===== config.mk =====
export PLATFORM = ihp-sg13g2
export DESIGN_NAME = turn_sequencer
export DESIGN_NICKNAME = d
export VERILOG_FILES = /design/src/rtl/turn_sequencer.sv
export SDC_FILE = /design/constraint.sdc
export NUM_CORES = 1
export LEC_CHECK = 0
export BUFFER_PORTS_ARGS = -buffer_cell sg13g2_buf_2
export CORE_ASPECT_RATIO = 0.6
export CORE_MARGIN = 20
export CORE_UTILIZATION = 60
export DETAILED_ROUTE_END_ITERATION = 8
export GPL_ROUTABILITY_DRIVEN = 0
export MAX_ROUTING_LAYER = Metal4
export PLACE_DENSITY = 0.83
export SYNTH_ARGS = -nofsm -noshare
export SYNTH_HDL_FRONTEND = slang
export SYNTH_SLANG_ARGS = --single-unit

===== constraint.sdc =====
create_clock -name clk -period 4.1 [get_ports clk]
set_clock_uncertainty 0.15 [all_clocks]
set_input_delay 0.41 -clock clk [delete_from_list [all_inputs] [get_ports clk]]
set_output_delay 0.41 -clock clk [all_outputs]
set_load 0.1 [all_outputs]

===== src/rtl/turn_sequencer.sv =====
// turn_sequencer: runs one player-versus-PC game. It grants turns, times the
// player turn, commits accepted moves to the board and then waits on the
// external win/draw checker before handing the turn to the other side.
module turn_sequencer #(
  parameter int TICKS_PER_SEC = 50_000_000,
  parameter int TURN_SEC      = 15,
  parameter int MOVE_W        = 4
) (
  input  logic              clk,
  input  logic              rst,
  input  logic              start,
  input  logic              p_valid,
  input  logic [MOVE_W-1:0] p_move,
  input  logic              pc_valid,
  input  logic [MOVE_W-1:0] pc_move,
  input  logic              chk_done,
  input  logic              chk_win,
  input  logic              chk_draw,
  output logic              player_turn,
  output logic              pc_turn,
  output logic              timer_run,
  output logic [3:0]        sec_left,
  output logic              wr_en,
  output logic [MOVE_W-1:0] wr_addr,
  output logic              wr_who,
  output logic              chk_start,
  output logic              game_over,
  output logic [1:0]        winner,
  output logic              timeout
);

  localparam int TICK_W = (TICKS_PER_SEC > 1) ? $clog2(TICKS_PER_SEC) : 1;
  localparam logic [TICK_W-1:0] TICK_MAX  = TICK_W'(TICKS_PER_SEC - 1);
  localparam logic [TICK_W-1:0] TICK_ONE  = TICK_W'(1);
  localparam logic [3:0]        SEC_RELOAD = 4'(TURN_SEC);

  localparam logic [2:0] S_IDLE   = 3'd0;
  localparam logic [2:0] S_PLAYER = 3'd1;
  localparam logic [2:0] S_PC     = 3'd2;
  localparam logic [2:0] S_COMMIT = 3'd3;
  localparam logic [2:0] S_CHECK  = 3'd4;
  localparam logic [2:0] S_OVER   = 3'd5;

  logic [2:0]        state_q,     state_d;
  logic [TICK_W-1:0] tick_q,      tick_d;
  logic [3:0]        sec_q,       sec_d;
  logic [MOVE_W-1:0] addr_q,      addr_d;
  logic              who_q,       who_d;
  logic [1:0]        winner_q,    winner_d;
  logic              timeout_q,   timeout_d;
  logic              chk_start_q, chk_start_d;

  logic tick_wrap;

  assign tick_wrap = (tick_q == TICK_MAX);

  // Next-state, timer and move-latch logic for the game sequence
  always_comb begin
    state_d     = state_q;
    tick_d      = tick_q;
    sec_d       = sec_q;
    addr_d      = addr_q;
    who_d       = who_q;
    winner_d    = winner_q;
    timeout_d   = 1'b0;
    chk_start_d = 1'b0;

    case (state_q)
      S_IDLE, S_OVER: begin
        if (start) begin
          state_d  = S_PLAYER;
          sec_d    = SEC_RELOAD;
          tick_d   = '0;
          winner_d = 2'b00;
        end
      end

      S_PLAYER: begin
        // The timer keeps running on the cycle a move is accepted, so a move
        // on the final wrap still leaves sec_left at 0.
        if (tick_wrap) begin
          tick_d = '0;
          if (sec_q != 4'd0) begin
            sec_d = sec_q - 4'd1;
          end
        end else begin
          tick_d = tick_q + TICK_ONE;
        end

        // A move beats a simultaneous expiry: no timeout pulse in that case.
        if (p_valid) begin
          addr_d  = p_move;
          who_d   = 1'b0;
          state_d = S_COMMIT;
        end else if (tick_wrap && (sec_q == 4'd1)) begin
          timeout_d = 1'b1;
          state_d   = S_PC;
        end
      end

      S_PC: begin
        if (pc_valid) begin
          addr_d  = pc_move;
          who_d   = 1'b1;
          state_d = S_COMMIT;
        end
      end

      S_COMMIT: begin
        chk_start_d = 1'b1;
        state_d     = S_CHECK;
      end

      S_CHECK: begin
        if (chk_done) begin
          if (chk_win) begin
            winner_d = {who_q, ~who_q};
            state_d  = S_OVER;
          end else if (chk_draw) begin
            winner_d = 2'b11;
            state_d  = S_OVER;
          end else if (who_q) begin
            state_d = S_PLAYER;
            sec_d   = SEC_RELOAD;
            tick_d  = '0;
          end else begin
            state_d = S_PC;
          end
        end
      end

      default: begin
        state_d = S_IDLE;
      end
    endcase
  end

  // State and datapath registers with synchronous reset
  always_ff @(posedge clk) begin
    if (rst) begin
      state_q     <= S_IDLE;
      tick_q      <= '0;
      sec_q       <= 4'd0;
      addr_q      <= '0;
      who_q       <= 1'b0;
      winner_q    <= 2'b00;
      timeout_q   <= 1'b0;
      chk_start_q <= 1'b0;
    end else begin
      state_q     <= state_d;
      tick_q      <= tick_d;
      sec_q       <= sec_d;
      addr_q      <= addr_d;
      who_q       <= who_d;
      winner_q    <= winner_d;
      timeout_q   <= timeout_d;
      chk_start_q <= chk_start_d;
    end
  end

  // Outputs come straight from registered state and registers
  always_comb begin
    player_turn = (state_q == S_PLAYER);
    pc_turn     = (state_q == S_PC);
    timer_run   = (state_q == S_PLAYER);
    game_over   = (state_q == S_OVER);
    wr_en       = (state_q == S_COMMIT);
    chk_start   = chk_start_q;
    sec_left    = sec_q;
    wr_addr     = addr_q;
    wr_who      = who_q;
    winner      = winner_q;
    timeout     = timeout_q;
  end

endmodule


==> summary.md, run 1 <==
| Metric | Value |
|---|---|
| RSZ-0062 raised after global routing | no |
| Maxcap violations | 0 |
| Routed Antenna Nets | 0 |
| Die width | 153.3 µm |
| Vias | 2417 |
| Synth Instances | 304 |
| FF/Latch Area | 2058 µm² |
| Compound-Gate Fraction of Synth Area | 0.1416 |
| I/O pins | 34 |
| Startpoint types | flop |
| Die ar. | 16560 µm² |
| Slew HR | 0.8373 |
| Final Setup Violations | 0 |
| Dpl cells | roughly 380 |
| Largest net degree at the start of global routing | 9 |
| Cts bufs inserted | 9 |
| Post-CTS resize count | 0 |
| Actual slew at the worst max-slew pin | 408.0 ps |
| FMAX | 511.7 MHz |
| Wire length on Metal4 | roughly 310 µm |
| Dpl ws | 2180 ps |
| Detailed-router iteration count before antenna repair | 4 |
| H-tree levels | 3 |
| Share of cells above drive strength 1 | 0.1145 |
| XOR/XNOR Fraction of Synth Area | 0.01883 |
| Multi-input logic area | 2326 µm² |
| Wl on Metal2 | 4149 µm |
| Num rows | 17 |
| PnR worst setup slack | ~2100 ps |
| Critical R2R Launch | tick_q[4] |
| Syn Std Cell Area | 4625 µm² |
| Clock latency on the worst-skew pair | about 230 ps |
| Synthesis-stage register bit count | 42 |
| Synth cell types | 30 |
| DR vias/cell | 6.150 |
| Fin nets | 405 |
| First-pass GRT wire length | 14350 µm |
| Final setup TNS | 0 ps |
| Ys Warns | 1 |
| Seq/Total Area, Yosys | 0.4449 |
| TritonCTS clock tree | done |
| # hold bufs at CTS | 0 |
| Highest metal used | Metal4 |
| CTS root buffer | buf_4 |
| Mux contribution to synthesized area | 0.03139 |
| Vias in the first global route | 2435 |
| Layout Cells excl Fill | about 400 |
| Initial Utilization | 0.6380 |
| Simple-Gate Fraction of Synth Area | 0.3111 |
| Syn avg cell area | ~15 µm² |
| Period utilisation layout | 0.4766 |
| Worst path arrival time | 1910 ps |
| CTS sink count | 42 |
| Total core area | ~7200 µm² |
| HP Start | wr_addr[3] |
| DRT iter0 DRCs | 147 |
| Port bufs | 33 |
| Lkg Pwr | ~140 nW |
| Tot GR Track Use | 0.1028 |
| Overflow after GRT | 0 |
| Main combinational cell family by area after synthesis | simple AND/OR/NAND/NOR gates |
| Final HPWL DP | 7232 µm |
| N_diodes | 0 |
| Category of the most critical setup path | flop to flop |
| Die Ht | 108.0 µm |
| CP endpoint kind | flop |
| Tap cells | 0 |
| Status | completed |
| Drc violations | 0 |
| Drt total wl | 9032 µm |
| Final hold violation count | 0 |
| Pwr dens | approximately 180 nW/µm² |
| Min-delay worst type | flop to flop |
| VDD IR max | 2.679 mV |
| Clock tree buffer depth | 2 |
| Max-fanout violation count | 0 |
| Worst setup path startpoint | tick_q[4] |
| Fillers | between 300 and 400 |
| Initial antenna violation count | 0 |
| Per-cell routed wire length | 22.98 µm |
| Reg clk slew, reported paths | 50 ps |
| Final min period | 1954 ps |
| Area Overhead vs Synth | 15.93% |
| Fin. max-slew vios | 0 |
| Setup Buffers After CTS | 0 |
| Max FO, Critical Path | 6 |
| Worst EP required | 4050 ps |
| WL Metal3 | 4570 µm |
-- synth_stat cells, drive strengths merged --
master / count / area share
xnor2: 5 / 0.016
nand2: 10 / 0.016
o21ai: 24 / 0.047
a221oi: 4 / 0.013
tiehi: 1 / 0.0016
or3: 11 / 0.030
and3: 3 / 0.0082
nor2b: 5 / 0.0098
dfrbpq: 42 / 0.44
inv: 16 / 0.019
nor4: 10 / 0.028
a22oi: 8 / 0.019
nor2: 27 / 0.042
buf: 17 / 0.032
nand3b: 3 / 0.0082
and4: 7 / 0.022
and2: 12 / 0.024
nor3: 13 / 0.027
or2: 6 / 0.012
xor2: 1 / 0.0031
a21oi: 28 / 0.055
a21o: 3 / 0.0082
nand2b: 9 / 0.018
nand4: 14 / 0.033
nand3: 17 / 0.033
mux2: 8 / 0.031
-- final timing paths --
check / end / slack (ps) / cells after the start
worst min register to register: wr_addr[3] / 160 / 2
worst max register to register: sec_left[1] / 2150 / 6
worst max-delay path: sec_left[1] / 2150 / 6
worst min-delay path: wr_addr[3] / 160 / 2
-- metal layers --
metal,vias to the layer above,GRT usage
Metal2,1088,0.1671
Metal3,72,0.1326
Metal4,0,0
Metal1,1257,-
Metal5,-,-
-- cell usage in the layout (no fill, tap or decap), drive strengths merged, types with 8 or more instances in the layout --
master  count
a21oi      28
or3        11
nor4       10
nor3       13
tiehi      42
o21ai      24
buf        59
nand2b      9
and2       12
inv        22
a22oi       8
nand2      10
dfrbpq     42
nor2       27
nand3      17
mux2        8
nand4      14
-- cell type report --
class                      count  share of cell area
multi-input combinational    228              0.4338
inverter                      16             0.01624
timing repair buffer          50             0.07885
tie                           42             0.05685
sequential                    42              0.3838
clock buffer                   9             0.02437
clock inverter                 6            0.006091
-- where the power goes --
part / switching, mW / internal (mW)
clock network: 0.0952 / 0.0850
logic: 0.149 / 0.0542
registers: 0.0143 / 0.583
-- worst max-delay path: stages, from the launching register on --
cell      delay [ps]
dfrbpq_1         220
nand4_1          270
nor4_2           290
nand3_1          290
a22oi_1          310
buf_1            200
a22oi_1           90
-- stage by stage --
step | cell area, µm² | util | total power [mW] | hold slack (ps)
after floorplan | 4922 | - | 0.7592 | 126.7
final | 5362 | 0.7397 | 0.9808 | 157.6
after global routing | 5362 | 0.7397 | 1.016 | 175.3
after detailed placement | 5198 | 0.7171 | 0.8049 | 147.2
after global placement | 5198 | 0.7171 | 0.8028 | 140.0
after CTS | 5362 | 0.7397 | 0.9837 | 160.4
-- state kept, by name, indices dropped and copies added, names as in the netlist --
name       count
timeout        1
winner         2
tick_q        26
sec_left       4
chk_start      1
wr_who         1
state_q        3
wr_addr        4
-- cells by family (layout without fill, tap and decap cells) --
kind of cell              after synthesis  in the layout
xor gates and xnor gates                6              6
and+or+nand+nor                       147            147
muxes                                   8              8
DFF                                    42             42
buffers and inverters                  33             81
other                                   1             42
AOI/OAI and AO/OA                      67             67
(Power assumes the default switching activity.)
==> run 2: changes to the inputs <==
Settings changed: ABC_AREA set to 1, CORE_UTILIZATION 60 to 52, PLACE_DENSITY 0.83 to 0.77.
Clock period 4.1 ns to 1.7 ns, I/O delays scaled along.
==> run 2 against run 1 <==
  * Synthesized cell count stayed put
  * Critical endpoint is now tick_q[10]
  * Sequential power grew to 2.7 times the previous value
  * Sequential share of layout area is 1.6 points higher
  * Maximum frequency is 23% higher
  * Highest routed layer unchanged
  * Critical path type unchanged
  * Synthesized area is 8.7% lower
==> summary.md, run 2 <==
| Metric | Value |
|---|---|
| Status | completed (unchanged) |
| Worst path arrival time | 1550 ps (was 1910 ps) |
| Simple-Gate Fraction of Synth Area | 0.3372 (was 0.3111) |
| Initial Utilization | 0.5659 (was 0.6380) |
| Tot GR Track Use | 0.09072 (was 0.1028) |
| Final hold violation count | 0 (unchanged) |
| Clock latency on the worst-skew pair | 240 ps (was 230 ps) |
| Pwr dens | 674.4 nW/µm² (was 182.9 nW/µm²) |
| Commonest cells after routing, fill and taps aside | 51 x nand2_1, 42 x tiehi, 41 x inv_1, 41 x nor2_1, 40 x dfrbpq_1 (was 42 x dfrbpq_1, 42 x tiehi, 33 x buf_2) |
| Cts bufs inserted | 9 (unchanged) |
| Wire length on Metal4 | 168 µm (was 312 µm) |
| Syn Std Cell Area | 4224 µm² (was 4625 µm²) |
| Highest metal used | Metal4 (unchanged) |
| Share of cells above drive strength 1 | 0.1814 (was 0.1145) |
| Die ar. | 17170 µm² (was 16560 µm²) |
| Fin nets | 420 (was 405) |
| Final instance area | 5160 µm² (was 5362 µm²) |
| Compound-Gate Fraction of Synth Area | 0.1070 (was 0.1416) |
| Die Ht | 109.8 µm (was 108.0 µm) |
| Register share of total power | 0.464 (was 0.609) |
| Period utilisation layout | 0.9378 (was 0.4766) |
| Lkg Pwr | 160.6 nW (was 141.4 nW) |
| Maxcap violations | 0 (unchanged) |
| Post-DP Area | 4903 µm² (was 5198 µm²) |
| Switch Pwr | 1.392 mW (was 258.1 µW) |
| Post-synth top flop | dfrbpq_1 (unchanged) |
| N_diodes | 0 (unchanged) |
| Port bufs | 33 (unchanged) |
| DRT iter0 DRCs | 92 (was 147) |
| RSZ-0062 raised after global routing | no (unchanged) |
| Min-delay worst type | primary input to flop (was flop to flop) |
| DR vias/cell | 5.333 (was 6.150) |
| Clock tree buffer depth | 2 (unchanged) |
| Clk pwr share | 0.126 (was 0.184) |
| Final HPWL DP | 6132 µm (was 7232 µm) |
| Detailed-router iteration count before antenna repair | 4 (unchanged) |
| Per-cell routed wire length | 19.04 µm (was 22.98 µm) |
| Wl on Metal2 | 3752 µm (was 4149 µm) |
| Drt total wl | 7768 µm (was 9032 µm) |
| FMAX | 627.2 MHz (was 511.7 MHz) |
| Ys Warns | 1 (unchanged) |
| H-tree levels | 3 (unchanged) |
| Most common cell after layout, fill and taps aside | nand2_1 |
| Vias | 2176 (was 2417) |
| Final hold slack | 40.60 ps (was 157.6 ps) |
| Mux contribution to synthesized area | 0 (was 0.03139) |
| WL Metal3 | 3847 µm (was 4570 µm) |
| Total core area | 7464 µm² (was 7249 µm²) |
| Final Setup Violations | 0 (unchanged) |
| Area Overhead vs Synth | 22.16% (was 15.93%) |
| CP endpoint kind | flop (unchanged) |
| XOR/XNOR Fraction of Synth Area | 0 (was 0.01883) |
| Area contributors post-synth | dfrbpq_1 49%, nand2_1 9.1%, nor2_1 7.0% (was dfrbpq_1 44%, a21oi_1 5.5%, o21ai_1 4.7%) |
| Routed Antenna Nets | 0 (unchanged) |
| Tap cells | 0 (unchanged) |
| Synthesis-stage register bit count | 42 (unchanged) |
| Fin. max-slew vios | 0 (unchanged) |
| Vias in the first global route | 2268 (was 2435) |
| CTS sink count | 42 (unchanged) |
| Drc violations | 0 (unchanged) |
| I/O pins | 34 (unchanged) |
| Largest net degree at the start of global routing | 9 (unchanged) |
| Share of the synthesized area in the top cell type | 0.4871 (was 0.4449) |
| Synth cell types | 27 (was 30) |
| Final setup TNS | 0 ps (unchanged) |
| Startpoint types | flop (unchanged) |
| Die width | 156.4 µm (was 153.3 µm) |
| Largest area contributor in the netlist | dfrbpq_1 (unchanged) |
| Initial antenna violation count | 0 (unchanged) |
| VDD IR max | 12.45 mV (was 2.679 mV) |
| Max FO, Critical Path | 6 (unchanged) |
| Syn avg cell area | 13.89 µm² (was 15.21 µm²) |
| Num rows | 17 (unchanged) |
| Most frequent cells after synthesis | 53 x nand2_1, 42 x dfrbpq_1, 41 x nor2_1, 37 x inv_1, 29 x a21oi_1 (was 42 x dfrbpq_1, 28 x a21oi_1, 27 x nor2_1, 24 x o21ai_1, 17 x nand3_1) |
| Actual slew at the worst max-slew pin | 271.7 ps (was 408.0 ps) |
| Main combinational cell family by area after synthesis | simple AND/OR/NAND/NOR gates (unchanged) |
| TritonCTS clock tree | done (unchanged) |
| Max-fanout violation count | 0 (unchanged) |
| Cell with the most instances after synthesis | nand2_1 (was dfrbpq_1) |
| Sw Ratio | 0.4000 (was 0.2632) |
| Synth Instances | 304 (unchanged) |
| CTS root buffer | buf_4 (unchanged) |
| First-pass GRT wire length | 12840 µm (was 14350 µm) |
| Largest Register | tick_q (unchanged) |
| Slew HR | 0.8916 (was 0.8373) |
| Final min period | 1594 ps (was 1954 ps) |
| Overflow after GRT | 0 (unchanged) |
| Logic pwr share | 0.410 (was 0.207) |
| Pint | 2.088 mW (was 722.5 µW) |
| Category of the most critical setup path | flop to flop (unchanged) |
| Largest register FFs | 26 (unchanged) |
| Reg clk slew, reported paths | 50 ps (about the same) |
| Worst EP required | 1650 ps (was 4050 ps) |
| Seq/Total Area, Yosys | 0.4871 (was 0.4449) |
==> run 2: critical path, stage by stage (launching register included) <==
cell and delay (ps):
dfrbpq_1 280, inv_4 50, nand2_1 50, nand2_2 80, a21oi_2 130, nand3_1 160
nor3_2 120, buf_1 130, nand2_1 80, nor2_1 90, nor2_1 60, nor3_1 90
==> run 2: stage by stage <==
step / setup WS [ps] / util / std cells / power, mW
after global placement: 122.0 / 0.6568 / 388 / 2.998
after global routing: 4.333 / 0.6913 / 408 / 3.662
after CTS: 59.13 / 0.6830 / 405 / 3.460
after detailed placement: 91.00 / 0.6568 / 388 / 3.014
final: 105.7 / 0.6913 / 408 / 3.480
after floorplan: 9.281 / - / 345 / 2.661
==> run 2: power by group through the flow <==
stage          clock network, mW  registers (mW)  logic, mW
2_1_floorplan                  0            1.90      0.764
4_1_cts                    0.451            1.61       1.40
3_3_place_gp                   0            1.63       1.37
5_1_grt                    0.490            1.62       1.55
3_5_place_dp                   0            1.63       1.38
6_report                   0.440            1.61       1.43
==> run 2: final timing paths <==
check | start | endpoint | slack [ps] | cells after the start
setup / recovery | state_q[2] | tick_q[10] | 110 | 11
hold / removal | p_move[3] | wr_addr[3] | 40 | 5
setup reg to reg | state_q[2] | tick_q[10] | 110 | 11
hold reg to reg | winner[0] | winner[0] | 140 | 2
==> run 2: cell families after synthesis <==
group,count (synthesis)
simple gates,166
flops,42
compound gates,48
buf+inv,47
other cells,1
==> run 2: layer usage <==
metal   vias up  track usage
Metal1     1184            -
Metal2      955       0.1390
Metal3       37       0.1234
Metal4        0    0.0005287
Metal5        -            -
==> run 2: what timing repair did <==
item	CTS	global route
gates resized for setup	0	9
hold endpoints to repair	5	0
hold buffers	2	0
endpoints found under the setup margin	0	22
setup buffers	0	3
==> run 2: area by class of cell <==
type | instances | area [µm²]
fill | 397 | 2304
sequential | 42 | 2061
multi-input combinational | 214 | 1912
timing repair buffer | 53 | 469.9
tie | 42 | 304.8
inverter | 42 | 248.6
clock buffer | 9 | 130.6
clock inverter | 6 | 32.66
==> run 3: changes to the inputs <==
Settings changed: ABC_AREA 1 to not set, CORE_UTILIZATION 52 to 58, PLACE_DENSITY 0.77 to 0.8.
Clock period 1.7 ns to 1.6 ns, I/O delays scaled along.
==> run 3 against run 2 <==
  * Clock-buffer cell count stayed put
  * Critical endpoint is now tick_q[21]
  * Worst hold slack worse by 3.1 ps
  * Register-to-register slack worse by 40 ps
  * Clock power is 5.2% higher
  * Utilization is 7.2 points higher
  * Critical path depth is 4 lower
  * Worst setup slack worse by 37 ps
  * Routed wire length is 23% higher
  * Final cell count is 0.74% higher
  * Non-clock buffer count is 15 higher
==> summary.md, run 3 (synthesized netlist as in run 1, its figures left out) <==
| Metric | Value |
|---|---|
| Pwr dens | 458.7 nW/µm² (was 674.4 nW/µm²) |
| Max FO, Critical Path | 8 (was 6) |
| Largest net degree at the start of global routing | 9 (unchanged) |
| Share of cells above drive strength 1 | 0.1436 (was 0.1814) |
| Initial Utilization | 0.6274 (was 0.5659) |
| DR vias/cell | 6.012 (was 5.333) |
| Final min period | 1532 ps (was 1594 ps) |
| Initial antenna violation count | 0 (unchanged) |
| Total core area | 7372 µm² (was 7464 µm²) |
| RR Endpoint | tick_q[21] (was tick_q[10]) |
| Final Setup Violations | 0 (unchanged) |
| HP Start | chk_win (was p_move[3]) |
| Drc violations | 0 (unchanged) |
| Clock tree buffer depth | 2 (unchanged) |
| R2r setup slk | 70 ps (was 110 ps) |
| Most common cell after layout, fill and taps aside | tiehi (was nand2_1) |
| Largest Register | tick_q (unchanged) |
| TritonCTS clock tree | done (unchanged) |
| Actual slew at the worst max-slew pin | 310.6 ps (was 271.7 ps) |
| Cts bufs inserted | 9 (unchanged) |
| Fin nets | 423 (was 420) |
| Final instance area | 5625 µm² (was 5160 µm²) |
| H-tree levels | 3 (unchanged) |
| Overflow after GRT | 0 (unchanged) |
| N_diodes | 0 (unchanged) |
| Tot GR Track Use | 0.1089 (was 0.09072) |
| Slew HR | 0.8761 (was 0.8916) |
| Dpl cells | 392 (was 388) |
| Port bufs | 33 (unchanged) |
| Worst path arrival time | 1490 ps (was 1550 ps) |
| Per-cell routed wire length | 23.26 µm (was 19.04 µm) |
| Worst EP required | 1560 ps (was 1650 ps) |
| Die ar. | 16950 µm² (was 17170 µm²) |
| Critical R2R Launch | tick_q[2] (was state_q[2]) |
| Wl on Metal2 | 4800 µm (was 3752 µm) |
| Final hold violation count | 0 (unchanged) |
| Fillers | 333 (was 397) |
| Vias | 2471 (was 2176) |
| Min-delay worst type | primary input to flop (unchanged) |
| Fin util | 0.7630 (was 0.6913) |
| WHS Path Cells | 4 (was 5) |
| Clock latency on the worst-skew pair | 240 ps (about the same) |
| Slowest stage delay, CP | 240 ps (was 280 ps) |
| DRT iter0 DRCs | 180 (was 92) |
| Final HPWL DP | 7570 µm (was 6132 µm) |
| Commonest cells after routing, fill and taps aside | 42 x tiehi, 41 x dfrbpq_1, 33 x buf_2 (was 51 x nand2_1, 42 x tiehi, 41 x inv_1, 41 x nor2_1, 40 x dfrbpq_1) |
| WL Metal3 | 4494 µm (was 3847 µm) |
| Lkg Pwr | 136.6 nW (was 160.6 nW) |
| Category of the most critical setup path | flop to flop (unchanged) |
| Final hold slack | 37.50 ps (was 40.60 ps) |
| Tap cells | 0 (unchanged) |
| Routed Antenna Nets | 0 (unchanged) |
| Detailed-router iteration count before antenna repair | 4 (unchanged) |
| Status | completed (unchanged) |
| Maxcap violations | 0 (unchanged) |
| Startpoint types | flop (unchanged) |
| Num rows | 17 (unchanged) |
| Fin. max-slew vios | 0 (unchanged) |
| Hold worst-path end | winner[1] (was wr_addr[3]) |
| Reg clk slew, reported paths | 50 ps (about the same) |
| Vias in the first global route | 2483 (was 2268) |
| I/O pins | 34 (unchanged) |
| FMAX | 652.9 MHz (was 627.2 MHz) |
| Critical path, cell by cell | nand4_1 -> buf_4 -> nor2_1 -> buf_1 -> nand3_1 -> or3_1 -> a21oi_1 (was inv_4 -> nand2_1 -> nand2_2 -> a21oi_2 -> nand3_1 -> nor3_2 -> buf_1 -> nand2_1 -> nor2_1 -> nor2_1 -> nor3_1) |
| First-pass GRT wire length | 15160 µm (was 12840 µm) |
| CP endpoint kind | flop (unchanged) |
| Area Overhead vs Synth | 21.62% (was 22.16%) |
| CTS sink count | 42 (unchanged) |
| Slowest CP cell | nand3_1 (was dfrbpq_1) |
| Layout Cells excl Fill | 411 (was 408) |
| Largest register FFs | 26 (unchanged) |
| Final setup TNS | 0 ps (unchanged) |
| Die Ht | 109.2 µm (was 109.8 µm) |
| Post-DP Area | 5316 µm² (was 4903 µm²) |
| Drt total wl | 9559 µm (was 7768 µm) |
| CTS root buffer | buf_4 (unchanged) |
| Max-fanout violation count | 0 (unchanged) |
| Die width | 155.3 µm (was 156.4 µm) |
| VDD IR max | 7.482 mV (was 12.45 mV) |
| Wire length on Metal4 | 264 µm (was 168 µm) |
| R2R depth | 7 (was 11) |
| Period utilisation layout | 0.9573 (was 0.9378) |
[run 3: how the worst max path moves through the flow]
stage,start,end,slack [ps],cells past startpoint
after floorplan,sec_left[1],state_q[2],50,5
after global placement,tick_q[4],state_q[2],100,5
after detailed placement,tick_q[4],state_q[2],40,5
after CTS,tick_q[4],state_q[2],30,5
after global routing,tick_q[2],state_q[2],-10,6
final,tick_q[2],tick_q[21],70,7
[run 3: power breakdown]
group / total [mW] / internal [mW] / switching [mW]
registers: 1.54 / 1.50 / 0.0409
logic: 0.581 / 0.183 / 0.398
clock network: 0.463 / 0.218 / 0.245
[run 3: layer usage]
layer | vias up | track usage | share of wire
Metal5 | - | - | 0
Metal4 | 0 | 0 | 0.028
Metal3 | 68 | 0.1330 | 0.47
Metal2 | 1111 | 0.1864 | 0.50
Metal1 | 1292 | - | -
[run 3: what timing repair did]
action | 4_1_cts | 5_1_grt
endpoints found under the hold margin | 1 | 0
pin swaps | 0 | 2
endpoints found under the setup margin | 2 | 25
hold buffers | 2 | 0
gates resized for setup | 5 | 8
setup buffers | 0 | 2
[run 3: critical path, delay by kind of cell, from the launching register on]
| family | cells | cell delay (ps) |
|---|---|---|
| flops | 1 | 220 |
| buf+inv | 2 | 290 |
| simple gates | 4 | 660 |
| compound gates | 1 | 80 |
[run 3: final cells by class]
class                      count  area [µm²]  area share
tie                           42       304.8     0.05419
inverter                      16       92.53     0.01645
clock buffer                   9       130.6     0.02323
timing repair buffer          68       642.3      0.1142
sequential                    42        2059      0.3661
clock inverter                 6       32.66    0.005806
multi-input combinational    228        2362      0.4200
[run 3: metrics by stage]
step	worst slack (ps)	total power, mW
6_report	68.38	2.580
5_1_grt	-10.99	2.678
4_1_cts	30.23	2.568
3_5_place_dp	42.35	2.087
3_3_place_gp	96.09	2.077
2_1_floorplan	51.65	1.947
